## src/rtl/ysyx22041405_pc_fetch.sv

```systemverilog
// ysyx22041405_pc_fetch: PC register and single-issue instruction fetch stage.
// Holds the pc, fetches one instruction over a valid/ready request plus
// valid-only response interface, and presents {pc, pc_add4, inst} to decode.
// Optional feature macro: YSYX22041405_FETCH_MISALIGN_EN. When it is defined,
// a misaligned branch target parks the stage in a terminal error state.
module ysyx22041405_pc_fetch #(
  parameter int               WIDTH    = 32,
  parameter logic [WIDTH-1:0] RESET_PC = WIDTH'(32'h8000_0000)
) (
  input  logic             clk,
  input  logic             rst_n,
  input  logic [WIDTH-1:0] next_pc,
  input  logic             next_pc_valid,
  output logic             imem_req_valid,
  input  logic             imem_req_ready,
  output logic [WIDTH-1:0] imem_addr,
  input  logic             imem_rsp_valid,
  input  logic [31:0]      imem_rsp_data,
  output logic             inst_valid,
  input  logic             inst_ready,
  output logic [31:0]      inst,
  output logic [WIDTH-1:0] pc,
  output logic [WIDTH-1:0] pc_add4,
  output logic             fetch_misalign
);

  typedef enum logic [2:0] {
    S_IDLE     = 3'd0,
    S_REQ      = 3'd1,
    S_WAIT     = 3'd2,
    S_HOLD     = 3'd3,
    S_WAIT_NPC = 3'd4,
    S_ERR      = 3'd5
  } state_e;

  state_e           state_q, state_d;
  logic [WIDTH-1:0] pc_q, pc_d;
  logic [31:0]      inst_q, inst_d;
`ifdef YSYX22041405_FETCH_MISALIGN_EN
  logic             misalign_q, misalign_d;
`endif

  // Next-state logic; pc and inst are written only on their consuming transitions.
  always_comb begin
    state_d = state_q;
    pc_d    = pc_q;
    inst_d  = inst_q;
`ifdef YSYX22041405_FETCH_MISALIGN_EN
    misalign_d = misalign_q;
`endif
    case (state_q)
      S_IDLE: begin
        state_d = S_REQ;
      end
      S_REQ: begin
        // A response arriving in the same cycle as acceptance is not ours yet.
        if (imem_req_ready) begin
          state_d = S_WAIT;
        end else begin
          state_d = S_REQ;
        end
      end
      S_WAIT: begin
        if (imem_rsp_valid) begin
          inst_d  = imem_rsp_data;
          state_d = S_HOLD;
        end else begin
          state_d = S_WAIT;
        end
      end
      S_HOLD: begin
        if (inst_ready) begin
          state_d = S_WAIT_NPC;
        end else begin
          state_d = S_HOLD;
        end
      end
      S_WAIT_NPC: begin
        if (next_pc_valid) begin
          pc_d = next_pc;
`ifdef YSYX22041405_FETCH_MISALIGN_EN
          if (next_pc[1:0] != 2'b00) begin
            misalign_d = 1'b1;
            state_d    = S_ERR;
          end else begin
            state_d    = S_REQ;
          end
`else
          state_d = S_REQ;
`endif
        end else begin
          state_d = S_WAIT_NPC;
        end
      end
      S_ERR: begin
`ifdef YSYX22041405_FETCH_MISALIGN_EN
        // Terminal until reset: no further fetches after a bad target.
        state_d = S_ERR;
`else
        // Unreachable without the error feature; recover defensively.
        state_d = S_IDLE;
`endif
      end
      default: begin
        state_d = S_IDLE;
      end
    endcase
  end

  // State, pc and instruction registers with asynchronous reset.
  always_ff @(posedge clk or negedge rst_n) begin
    if (!rst_n) begin
      state_q <= S_IDLE;
      pc_q    <= RESET_PC;
      inst_q  <= 32'h0000_0000;
    end else begin
      state_q <= state_d;
      pc_q    <= pc_d;
      inst_q  <= inst_d;
    end
  end

`ifdef YSYX22041405_FETCH_MISALIGN_EN
  // Sticky misaligned-target flag, cleared only by reset.
  always_ff @(posedge clk or negedge rst_n) begin
    if (!rst_n) begin
      misalign_q <= 1'b0;
    end else begin
      misalign_q <= misalign_d;
    end
  end
  assign fetch_misalign = misalign_q;
`else
  assign fetch_misalign = 1'b0;
`endif

  // Moore outputs decoded straight from registered state.
  assign imem_req_valid = (state_q == S_REQ);
  assign inst_valid     = (state_q == S_HOLD);
  assign imem_addr      = pc_q;
  assign pc             = pc_q;
  assign pc_add4        = pc_q + WIDTH'(4);
  assign inst           = inst_q;

endmodule

```

## config.mk

```make
export PLATFORM = asap7
export DESIGN_NAME = ysyx22041405_pc_fetch
export DESIGN_NICKNAME = d
export VERILOG_FILES = /design/src/rtl/ysyx22041405_pc_fetch.sv
export SDC_FILE = /design/constraint.sdc
export NUM_CORES = 1
export LEC_CHECK = 0
export BUFFER_PORTS_ARGS = -buffer_cell BUFx2_ASAP7_75t_R
export CAP_MARGIN = 20
export CORE_MARGIN = 2
export CORE_UTILIZATION = 48
export CORNER = BC
export CTS_CLUSTER_DIAMETER = 40
export DETAILED_ROUTE_END_ITERATION = 10
export PLACE_DENSITY = 0.82
export SLEW_MARGIN = 15
export SYNTH_ARGS = -nofsm -noshare
export SYNTH_HDL_FRONTEND = slang
export SYNTH_SLANG_ARGS = --single-unit
```

## constraint.sdc

```tcl
# times in ps, capacitances in fF
create_clock -name clk -period 220 [get_ports clk]
set_input_delay 33 -clock clk [delete_from_list [all_inputs] [get_ports clk]]
set_output_delay 33 -clock clk [all_outputs]
set_load 3 [all_outputs]
```

==> impl_metrics.yaml, run 1 <==
finish:
  final_nets: 823
  antenna-diode-count: 0
  flow.area_growth_from_synthesis_pct: 51.3
  finish.cell_count_without_fillers: 834
  post_route_cells_drive_above_1_share_pct: 48.7
route:
  drc: 0
  detailroute.via_count: 5029
  via_per_inst: 6.03
  route.antenna.remaining_nets: 0
  pre_repair_dr_iteration_count: 4
  drt-total-wl_mm: 1.65
  first_iter_violations: 146
  mean_routed_wirelength_per_cell_um: 1.98
clock_tree:
  clock-root-buffer: "BUFx2_ASAP7_75t_R"
  clkTransAtPathRegs_ps: 26
  clock_latency_ps: 46
  cts_tree: "done"
  cts_sinks: 67
  htree_levels: 3
  clock_path_buffers: 2
  cts_buffers: 9
critical_path:
  cp_top_family: "simple AND/OR/NAND/NOR gates"
  critical_path.max_fanout: 5
  setup.reg_to_reg.worst_slack_ps: 29
  critical_path.reg2reg.startpoint: "state_q[2]"
  critical_path.max_stage_delay_ps: 47
  worst-path-buf-inv: 2
  critPathRequiredTime_ps: 187
  element_type_at_the_critical_path_end: "output pin"
  setup.worst_path.start_class: "flop"
  critPathArrivalTime_ps: 239
  cpMaxStageDelayCell: "DFFASRHQNx1_ASAP7_75t_R"
  crit-reg2reg-capture: "imem_addr[29]"
  worst-path-stages: 6
  timing.critical_path.cells: "OR4x2 -> BUFx3 -> OR3x1 -> OR4x1 -> XNOR2x2 -> BUFx6f"
  path_class: "reg2out"
  reg2reg_depth: 5
timing:
  clock_tree_skew_after_final_layout_ps: 3.40
  number_of_max_slew_violations_in_the_final_report: 0
  layout_worst_path_cycle_share_pct: 124
  setup_ws_post_layout_ps: -52.0
  setup_viol_count_final: 26
  rsz0062_at_grt: "yes"
  max-slew-margin-rel_pct: 74.8
  final.min_clock_period_ps: 272
  worst_pin_slew_ps: 80.5
  total_count_of_hold_check_failures_in_the_final_report: 0
  clock.fmax_ghz: 3.68
status:
  result_of_the_run: "finished with violations"
  failing_checks: "setup timing"
place:
  place_worst_setup_slack_ps: -1.44
  gp_routability_congestion: 0.576
  place_hpwl_mm: 1.26
  port-buffer-count: 199
  placed_cells_incl_taps: 740
pwr:
  combPwrFrac_pct: 65.5
  power_density_over_the_cells_nw_per_um2: 45700
  internal_power_mw: 2.14
  power.clock.fraction_pct: 8.0
  total_switching_power_mw: 1.59
  finalPower_mw: 3.73
  static-leakage-power_nw: 42.7
  p_seq_share_pct: 26.5
  ir_drop_mv: 22.2
  netSwitchingFraction_pct: 42.7
yosys:
  syn-mean-instance-area_um2: 0.130
  async_reset_ff_share_pct: 100
  synth_top_cells_by_area: "DFFASRHQNx1_ASAP7_75t_R 47%, NOR2x1_ASAP7_75t_R 11%, AO21x1_ASAP7_75t_R 11%"
  synthesis.instances: 414
  yosys_most_used_dff: "DFFASRHQNx1_ASAP7_75t_R"
  synthesis.yosys.warnings: 1
  ys_ff_latch: 67
  yosys-top-cells-count: "73 x INVx1_ASAP7_75t_R, 67 x DFFASRHQNx1_ASAP7_75t_R, 66 x NOR2x1_ASAP7_75t_R"
  yosys.cell_types.count: 29
  synth.cell_area_um2: 54.0
  yosysTopAreaCellShare_pct: 47.0
  yosysMostFrequentCell: "INVx1_ASAP7_75t_R"
  yosys.area.top_type: "DFFASRHQNx1_ASAP7_75t_R"
  synth_sequential_area_ratio_pct: 47.0
min_path:
  worstHoldPathCells: 3
  min_path_type: "in2reg"
  worst_hold_path.endpoint: "state_q[0]"
  hold_start: "imem_req_ready"
die:
  core_um2: 108
  die-area_um2: 213
  rows: 38
  initial_utilization_pct: 50.0
  die_x_um: 14.6
  ios: 201
  die_y_um: 14.6
global_routing:
  grt_pass1_wl_mm: 2.48
  grt-ovfl-total: 0
  gr-usage-all-layers_pct: 9.03
  grt_pass1_vias: 4696
  grt_start_max_net_pins: 38
run:
  max-cap-violations: 0
how the worst max path moves through the flow:
stage            startpoint           to  slack (ps)
6_report       imem_addr[7]  pc_add4[30]         -52
5_1_grt        imem_addr[7]  pc_add4[30]         -59
4_1_cts        imem_addr[5]  pc_add4[30]         -52
3_5_place_dp   imem_addr[8]  pc_add4[26]          -1
3_3_place_gp   imem_addr[8]  pc_add4[26]        -0.3
2_1_floorplan  imem_addr[2]  pc_add4[26]          -8
logic make-up after synthesis:
family | after synthesis | share of synthesized area [%]
XOR/XNOR | 16 | 4.86
AO/OA/AOI/OAI | 83 | 14.3
other | 2 | 0.162
buffers and inverters | 127 | 13.5
AND/OR/NAND/NOR | 119 | 20.1
flip-flops | 67 | 47.0
per-layer routing:
metal | GRT usage [%] | wire length [um]
M4 | 5.96 | 272
M7 | 0 | 0
M3 | 17.9 | 766
M5 | 3.07 | 89
M6 | 0 | 0
M2 | 17.4 | 525
tightest hold or removal path: stages:
cell,delay (ps)
BUFx2_ASAP7_75t_R,11
INVx1_ASAP7_75t_R,4
AO221x1_ASAP7_75t_R,16
power by group through the flow:
stage	combinational, mW	sequential [mW]	clock, mW
2_1_floorplan	1.47	1.04	0
3_3_place_gp	2.22	0.995	0
3_5_place_dp	2.25	0.999	0
4_1_cts	2.41	0.986	0.301
5_1_grt	2.54	1.00	0.317
6_report	2.44	0.988	0.297
registers in the layout, indices dropped and copies added, names as in the netlist:
name and count:
state_q 3, imem_addr 32, inst 32
cell usage in the layout (no fill, tap or decap), types with 4 or more instances in the layout:
cell and n:
INVx1_ASAP7_75t_R 72, AO21x1_ASAP7_75t_R 65, BUFx6f_ASAP7_75t_R 17, OA21x2_ASAP7_75t_R 9
DFFASRHQNx1_ASAP7_75t_R 67, AND2x2_ASAP7_75t_R 5, OR4x1_ASAP7_75t_R 11, BUFx3_ASAP7_75t_R 57
XNOR2x1_ASAP7_75t_R 4, XNOR2x2_ASAP7_75t_R 11, INVx4_ASAP7_75t_R 4, NOR2x1_ASAP7_75t_R 66
OR3x1_ASAP7_75t_R 19, OAI21x1_ASAP7_75t_R 4, TIEHIx1_ASAP7_75t_R 67, BUFx2_ASAP7_75t_R 250
area by class of cell:
cell class              instances  area [um2]
multi-input cells             219        21.3
well taps                      76        2.22
tie cells                      68        2.97
clock buffers                  11        1.06
clock inverters                 5       0.423
fillers                       500        26.4
inverters                      73        3.21
flip-flops and latches         67        25.4
repair buffers                315        25.0
repair_timing:
item / CTS / global route
setup endpoints to repair: 27 / 28
gates resized for setup: 33 / 7
pin swaps: 22 / 18
setup buffers: 11 / 4
hold endpoints to repair: 78 / 5
hold buffers: 64 / 1
cloned: 1 / 0
through the flow:
stage          hold WS [ps]  util, %  area (um2)  setup TNS (ps)
4_1_cts               0.479     75.1        81.2            -919
3_5_place_dp           42.4     67.6        73.1           -2.34
5_1_grt              0.0681     75.6        81.7           -1109
6_report               4.25     75.6        81.7            -888
3_3_place_gp           40.6     67.6        73.1          -0.286
2_1_floorplan          7.21        -        56.9           -26.5
(Power assumes the default switching activity.)
==> inputs of run 2 (changes only) <==
- ABC_AREA: unset -> 1
- CORE_UTILIZATION: 48 -> 50
==> impl_metrics.yaml, run 2 <==
die:
  die-area_um2: 227
  rows: 40
  ios: 201
  core_um2: 118
  die_y_um: 15.1
  initial_utilization_pct: 51.6
  die_x_um: 15.1
critical_path:
  path_class: "reg2out"
  element_type_at_the_critical_path_end: "output pin"
  critPathArrivalTime_ps: 222
  setup.worst_path.start_class: "flop"
  critPathRequiredTime_ps: 187
  critical_path.max_fanout: 4
place:
  place_hpwl_mm: 1.37
  post_placement_cell_area_um2: 77.0
  port-buffer-count: 199
  gp_routability_congestion: 0.574
  place_worst_setup_slack_ps: 10.0
yosys:
  yosysMostFrequentCell: "NOR2x1_ASAP7_75t_R"
  yosys.cell_types.count: 29
  synthesis.yosys.warnings: 1
  yosys.area.top_type: "DFFASRHQNx1_ASAP7_75t_R"
  synth.cell_area_um2: 61.1
  yosys-top-cells-count: "75 x NOR2x1_ASAP7_75t_R, 74 x INVx1_ASAP7_75t_R, 67 x DFFASRHQNx1_ASAP7_75t_R"
  synth_top_cells_by_area: "DFFASRHQNx1_ASAP7_75t_R 42%, NOR2x1_ASAP7_75t_R 11%, XOR2x2_ASAP7_75t_R 5.8%"
  yosys_most_used_dff: "DFFASRHQNx1_ASAP7_75t_R"
  synth_sequential_area_ratio_pct: 41.6
  ys_ff_latch: 67
  syn-mean-instance-area_um2: 0.131
  synthesis.instances: 465
  async_reset_ff_share_pct: 100
  yosysTopAreaCellShare_pct: 41.6
route:
  drt-total-wl_mm: 1.75
  via_per_inst: 6.16
  m3RoutedLength_um: 815
  detailroute.via_count: 5208
  pre_repair_dr_iteration_count: 4
  drc: 0
  first_iter_violations: 161
  m4WireLength_um: 280
  mean_routed_wirelength_per_cell_um: 2.06
  route.antenna.remaining_nets: 0
  routedLengthm2_um: 545
timing:
  rsz0062_at_grt: "yes"
  setup_ws_post_layout_ps: -34.6
  final.min_clock_period_ps: 255
  setup_viol_count_final: 26
  clock.fmax_ghz: 3.93
  layout_worst_path_cycle_share_pct: 116
  number_of_max_slew_violations_in_the_final_report: 0
  clock_tree_skew_after_final_layout_ps: 3.23
  worst_pin_slew_ps: 96.1
  total_count_of_hold_check_failures_in_the_final_report: 0
  finalHoldWorstSlack_ps: 3.13
  max-slew-margin-rel_pct: 70.0
global_routing:
  grt_pass1_vias: 4895
  grt_start_max_net_pins: 33
  grt_pass1_wl_mm: 2.64
  grt-ovfl-total: 0
  gr-usage-all-layers_pct: 8.99
clock_tree:
  cts_sinks: 67
  cts_tree: "done"
  htree_levels: 3
  clock_latency_ps: 47
  cts_buffers: 9
  clkTransAtPathRegs_ps: 16
  clock-root-buffer: "BUFx4_ASAP7_75t_R"
  clock_path_buffers: 2
min_path:
  min_path_type: "in2reg"
finish:
  flow.area_growth_from_synthesis_pct: 40.6
  final_common_cell: "BUFx2_ASAP7_75t_R"
  post_route_cells_drive_above_1_share_pct: 48.3
  stdcell_area_um2: 86.0
  antenna-diode-count: 0
  commonest_cells_after_routing_fill_and_taps_aside: "208 x BUFx2_ASAP7_75t_R, 74 x INVx1_ASAP7_75t_R, 73 x NOR2x1_ASAP7_75t_R"
  fillCellCount: 541
  final_nets: 832
run:
  max-cap-violations: 0
pwr:
  power_density_over_the_cells_nw_per_um2: 42300
  finalPower_mw: 3.63
  static-leakage-power_nw: 45.7
  ir_drop_mv: 24.0
status:
  failing_checks: "setup timing"
  result_of_the_run: "finished with violations"
run 2: cell types whose count changed after synthesis, moves of 11 or more:
cell | before | now
XNOR2x2_ASAP7_75t_R | 11 | 0
AO21x2_ASAP7_75t_R | 0 | 27
OR3x1_ASAP7_75t_R | 19 | 0
AO21x1_ASAP7_75t_R | 65 | 37
XOR2x2_ASAP7_75t_R | 1 | 22
AND3x1_ASAP7_75t_R | 3 | 38
NAND2x1_ASAP7_75t_R | 1 | 26
NOR2x2_ASAP7_75t_R | 0 | 11
BUFx2_ASAP7_75t_R | 51 | 39
run 2: area by class of cell:
cell class,instances,area [um2],area share [%]
timing repair buffer,273,22.2,25.9
tie,68,2.97,3.46
sequential,67,25.4,29.5
clock buffer,15,2.03,2.36
tap,80,2.33,2.71
inverter,76,3.37,3.92
multi-input combinational,267,27.6,32.1
run 2: kinds of logic (layout without fill, tap and decap cells):
kind of cell / count (synthesis) / in the layout / synth area share (%)
flops: 67 / 67 / 41.6
simple gates: 171 / 171 / 27.0
compound gates: 73 / 73 / 11.5
buf+inv: 129 / 364 / 13.7
xor+xnor: 23 / 23 / 6.06
other cells: 2 / 68 / 0.143
run 2: where the power goes:
| group | leakage (nW) | internal, mW | switching, mW |
|---|---|---|---|
| clock network | 1.67 | 0.229 | 0.157 |
| logic | 36.5 | 1.09 | 1.13 |
| registers | 7.51 | 0.786 | 0.239 |
run 2: metrics by stage:
step                instances  setup TNS, ps  util (%)
floorplan                 531              0         -
global placement          768              0      65.0
detailed placement        768              0      65.0
CTS                       835           -609      71.6
global route              846           -818      72.6
finish                    846           -625      72.6
run 2: per-layer routing:
metal | track usage (%) | part of all wire [%]
M7 | 0 | 0
M6 | 0 | 0
M5 | 3.42 | 5.8
M4 | 6.05 | 16
M3 | 17.8 | 47
M2 | 17.0 | 31
run 2: repair_timing:
| item | in CTS | in global routing |
|---|---|---|
| setup buffers | 21 | 8 |
| setup endpoints to repair | 26 | 26 |
| hold endpoints to repair | 37 | 3 |
| gates resized for setup | 43 | 9 |
| hold buffers | 31 | 3 |
| pin swaps | 29 | 15 |
run 2: critical path, cell delays in order, from the launching register on:
cell and delay (ps):
DFFASRHQNx1_ASAP7_75t_R 53, NOR2x1_ASAP7_75t_R 20, NAND2x1_ASAP7_75t_R 17, NOR2x1_ASAP7_75t_R 17, NAND2x1_ASAP7_75t_R 16, NOR2x1_ASAP7_75t_R 12
XOR2x2_ASAP7_75t_R 26, BUFx6f_ASAP7_75t_R 13
run 2: final timing paths:
path / startpoint / to / slack (ps) / depth (start not counted)
worst max-delay path: imem_addr[14] / pc_add4[20] / -35 / 7
worst min-delay path: inst_ready / state_q[2] / 3 / 2
worst max register to register: state_q[2] / imem_addr[28] / 34 / 5
worst min register to register: imem_addr[0] / imem_addr[0] / 52 / 2
max in group asynchronous: rst_n / inst[14] / 148 / 3
min in group asynchronous: rst_n / imem_addr[24] / 10 / 2
==> inputs of run 3 (changes only) <==
- CORE_ASPECT_RATIO: unset -> 0.9
- CTS_BUF_LIST: unset -> BUFx16f_ASAP7_75t_R
==> impl_metrics.yaml, run 3 (synthesis results as in run 2) <==
clock_tree:
  clock_latency_ps: 39
  clkTransAtPathRegs_ps: 8
  cts_sinks: 67
  htree_levels: 3
  cts_tree: "done"
  cts_buffers: 9
  clock_path_buffers: 2
  clock-root-buffer: "BUFx16f_ASAP7_75t_R"
  number_of_buffers_inserted_by_hold_repair_at_cts: 0
finish:
  commonest_cells_after_routing_fill_and_taps_aside: "176 x BUFx2_ASAP7_75t_R, 76 x INVx1_ASAP7_75t_R, 72 x NOR2x1_ASAP7_75t_R"
  antenna-diode-count: 0
  post_route_cells_drive_above_1_share_pct: 46.3
  flow.area_growth_from_synthesis_pct: 39.1
  stdcell_area_um2: 85.0
  final_nets: 800
  final_common_cell: "BUFx2_ASAP7_75t_R"
critical_path:
  critPathArrivalTime_ps: 208
  setup.reg_to_reg.worst_slack_ps: 32
  reg2reg_depth: 5
  crit_end: "pc_add4[31]"
  critPathRequiredTime_ps: 187
  critical_path.reg2reg.startpoint: "state_q[2]"
  crit-reg2reg-capture: "imem_addr[27]"
  element_type_at_the_critical_path_end: "output pin"
  critical_path.max_fanout: 3
  setup.worst_path.start_class: "flop"
  setup.worst_path.start: "imem_addr[21]"
  path_class: "reg2out"
timing:
  clock.fmax_ghz: 4.16
  rsz0062_at_grt: "yes"
  setup_viol_count_final: 25
  totalNegativeSetupSlack_ps: -373
  total_count_of_hold_check_failures_in_the_final_report: 0
  final.min_clock_period_ps: 241
  setup_ws_post_layout_ps: -20.5
  max-slew-margin-rel_pct: 67.7
  clock_tree_skew_after_final_layout_ps: 4.58
  number_of_max_slew_violations_in_the_final_report: 0
  worst_pin_slew_ps: 103
  layout_worst_path_cycle_share_pct: 109
min_path:
  min_path_type: "in2reg"
global_routing:
  grt_pass1_vias: 4754
  grt-ovfl-total: 0
  grt_pass1_wl_mm: 2.62
  gr-usage-all-layers_pct: 9.13
  grt_start_max_net_pins: 33
status:
  failing_checks: "setup timing"
  result_of_the_run: "finished with violations"
place:
  post_placement_cell_area_um2: 77.1
  port-buffer-count: 199
  gp_routability_congestion: 0.574
  place_hpwl_mm: 1.36
  place_worst_setup_slack_ps: 9.27
die:
  initial_utilization_pct: 51.5
  ios: 201
  die_y_um: 14.5
  die-area_um2: 227
  rows: 38
  core_um2: 119
  die_x_um: 15.7
route:
  m4WireLength_um: 280
  pre_repair_dr_iteration_count: 4
  via_per_inst: 6.15
  mean_routed_wirelength_per_cell_um: 2.16
  route.antenna.remaining_nets: 0
  detailroute.via_count: 4985
  m3RoutedLength_um: 814
  drt-total-wl_mm: 1.76
  routedLengthm2_um: 555
  first_iter_violations: 104
  drc: 0
pwr:
  power_density_over_the_cells_nw_per_um2: 44800
  p_seq_share_pct: 27.0
  combPwrFrac_pct: 57.7
  finalPower_mw: 3.81
  netSwitchingFraction_pct: 41.4
  ir_drop_mv: 12.7
  static-leakage-power_nw: 46.1
  internal_power_mw: 2.23
  power.clock.fraction_pct: 15.3
  total_switching_power_mw: 1.58
run:
  max-cap-violations: 0
## run 3: cell count changes in the layout (fill, tap and decap cells not counted), moves of 2 or more
cell | previous run | this run
INVx1_ASAP7_75t_R | 74 | 76
AND2x2_ASAP7_75t_R | 4 | 6
BUFx16f_ASAP7_75t_R | 0 | 9
AND2x4_ASAP7_75t_R | 5 | 3
BUFx8_ASAP7_75t_R | 5 | 0
INVx2_ASAP7_75t_R | 1 | 5
BUFx4_ASAP7_75t_R | 9 | 0
BUFx6f_ASAP7_75t_R | 24 | 26
BUFx3_ASAP7_75t_R | 41 | 39
BUFx2_ASAP7_75t_R | 208 | 176
## run 3: worst min-delay path by stage
stage | startpoint | depth (start not counted) | end
6_report | imem_rsp_data[0] | 2 | inst[0]
2_1_floorplan | rst_n | 0 | imem_addr[31]
5_1_grt | imem_rsp_data[0] | 2 | inst[0]
3_5_place_dp | imem_rsp_data[28] | 2 | inst[28]
4_1_cts | imem_rsp_data[2] | 2 | inst[2]
3_3_place_gp | imem_rsp_data[1] | 2 | inst[1]
## run 3: what timing repair did
item | CTS | global route
pin swaps | 36 | 27
resized for setup | 42 | 9
setup buffers | 21 | 9
endpoints found under the setup margin | 24 | 26
## run 3: layout make-up
type / count / area (um2)
clock buffer: 9 / 2.89
timing repair buffer: 241 / 20.0
sequential: 67 / 25.4
inverter: 76 / 3.38
tie: 68 / 2.97
tap: 76 / 2.22
fill: 548 / 33.5
clock inverter: 7 / 0.379
multi-input combinational: 267 / 27.7
## run 3: power groups by stage
stage | clock network [mW] | logic, mW | registers [mW]
after floorplan | 0 | 1.44 | 1.02
after global placement | 0 | 1.98 | 1.04
after detailed placement | 0 | 1.99 | 1.04
after CTS | 0.585 | 2.17 | 1.03
after global routing | 0.600 | 2.28 | 1.04
final | 0.582 | 2.20 | 1.03
## run 3: critical path: stages, from the launching register on
cell,delay (ps)
DFFASRHQNx1_ASAP7_75t_R,44
NOR2x1_ASAP7_75t_R,19
NAND2x1_ASAP7_75t_R,22
NOR2x2_ASAP7_75t_R,18
NAND2x1_ASAP7_75t_R,15
NOR2x1_ASAP7_75t_R,12
XOR2x2_ASAP7_75t_R,26
BUFx6f_ASAP7_75t_R,13
## run 3: metal layers
layer  global-route usage, %  part of all wire [%]
M4                      6.14                    16
M7                         0                     0
M6                         0                     0
M2                      17.5                    32
M5                      3.73                   6.0
M3                      17.6                    46
## run 3: through the flow
step	utilization, %	std cells	hold WS (ps)
floorplan	-	531	7.21
global placement	65.0	765	47.8
detailed placement	65.0	765	48.1
CTS	70.6	802	6.89
global route	71.7	811	6.06
finish	71.7	811	7.02
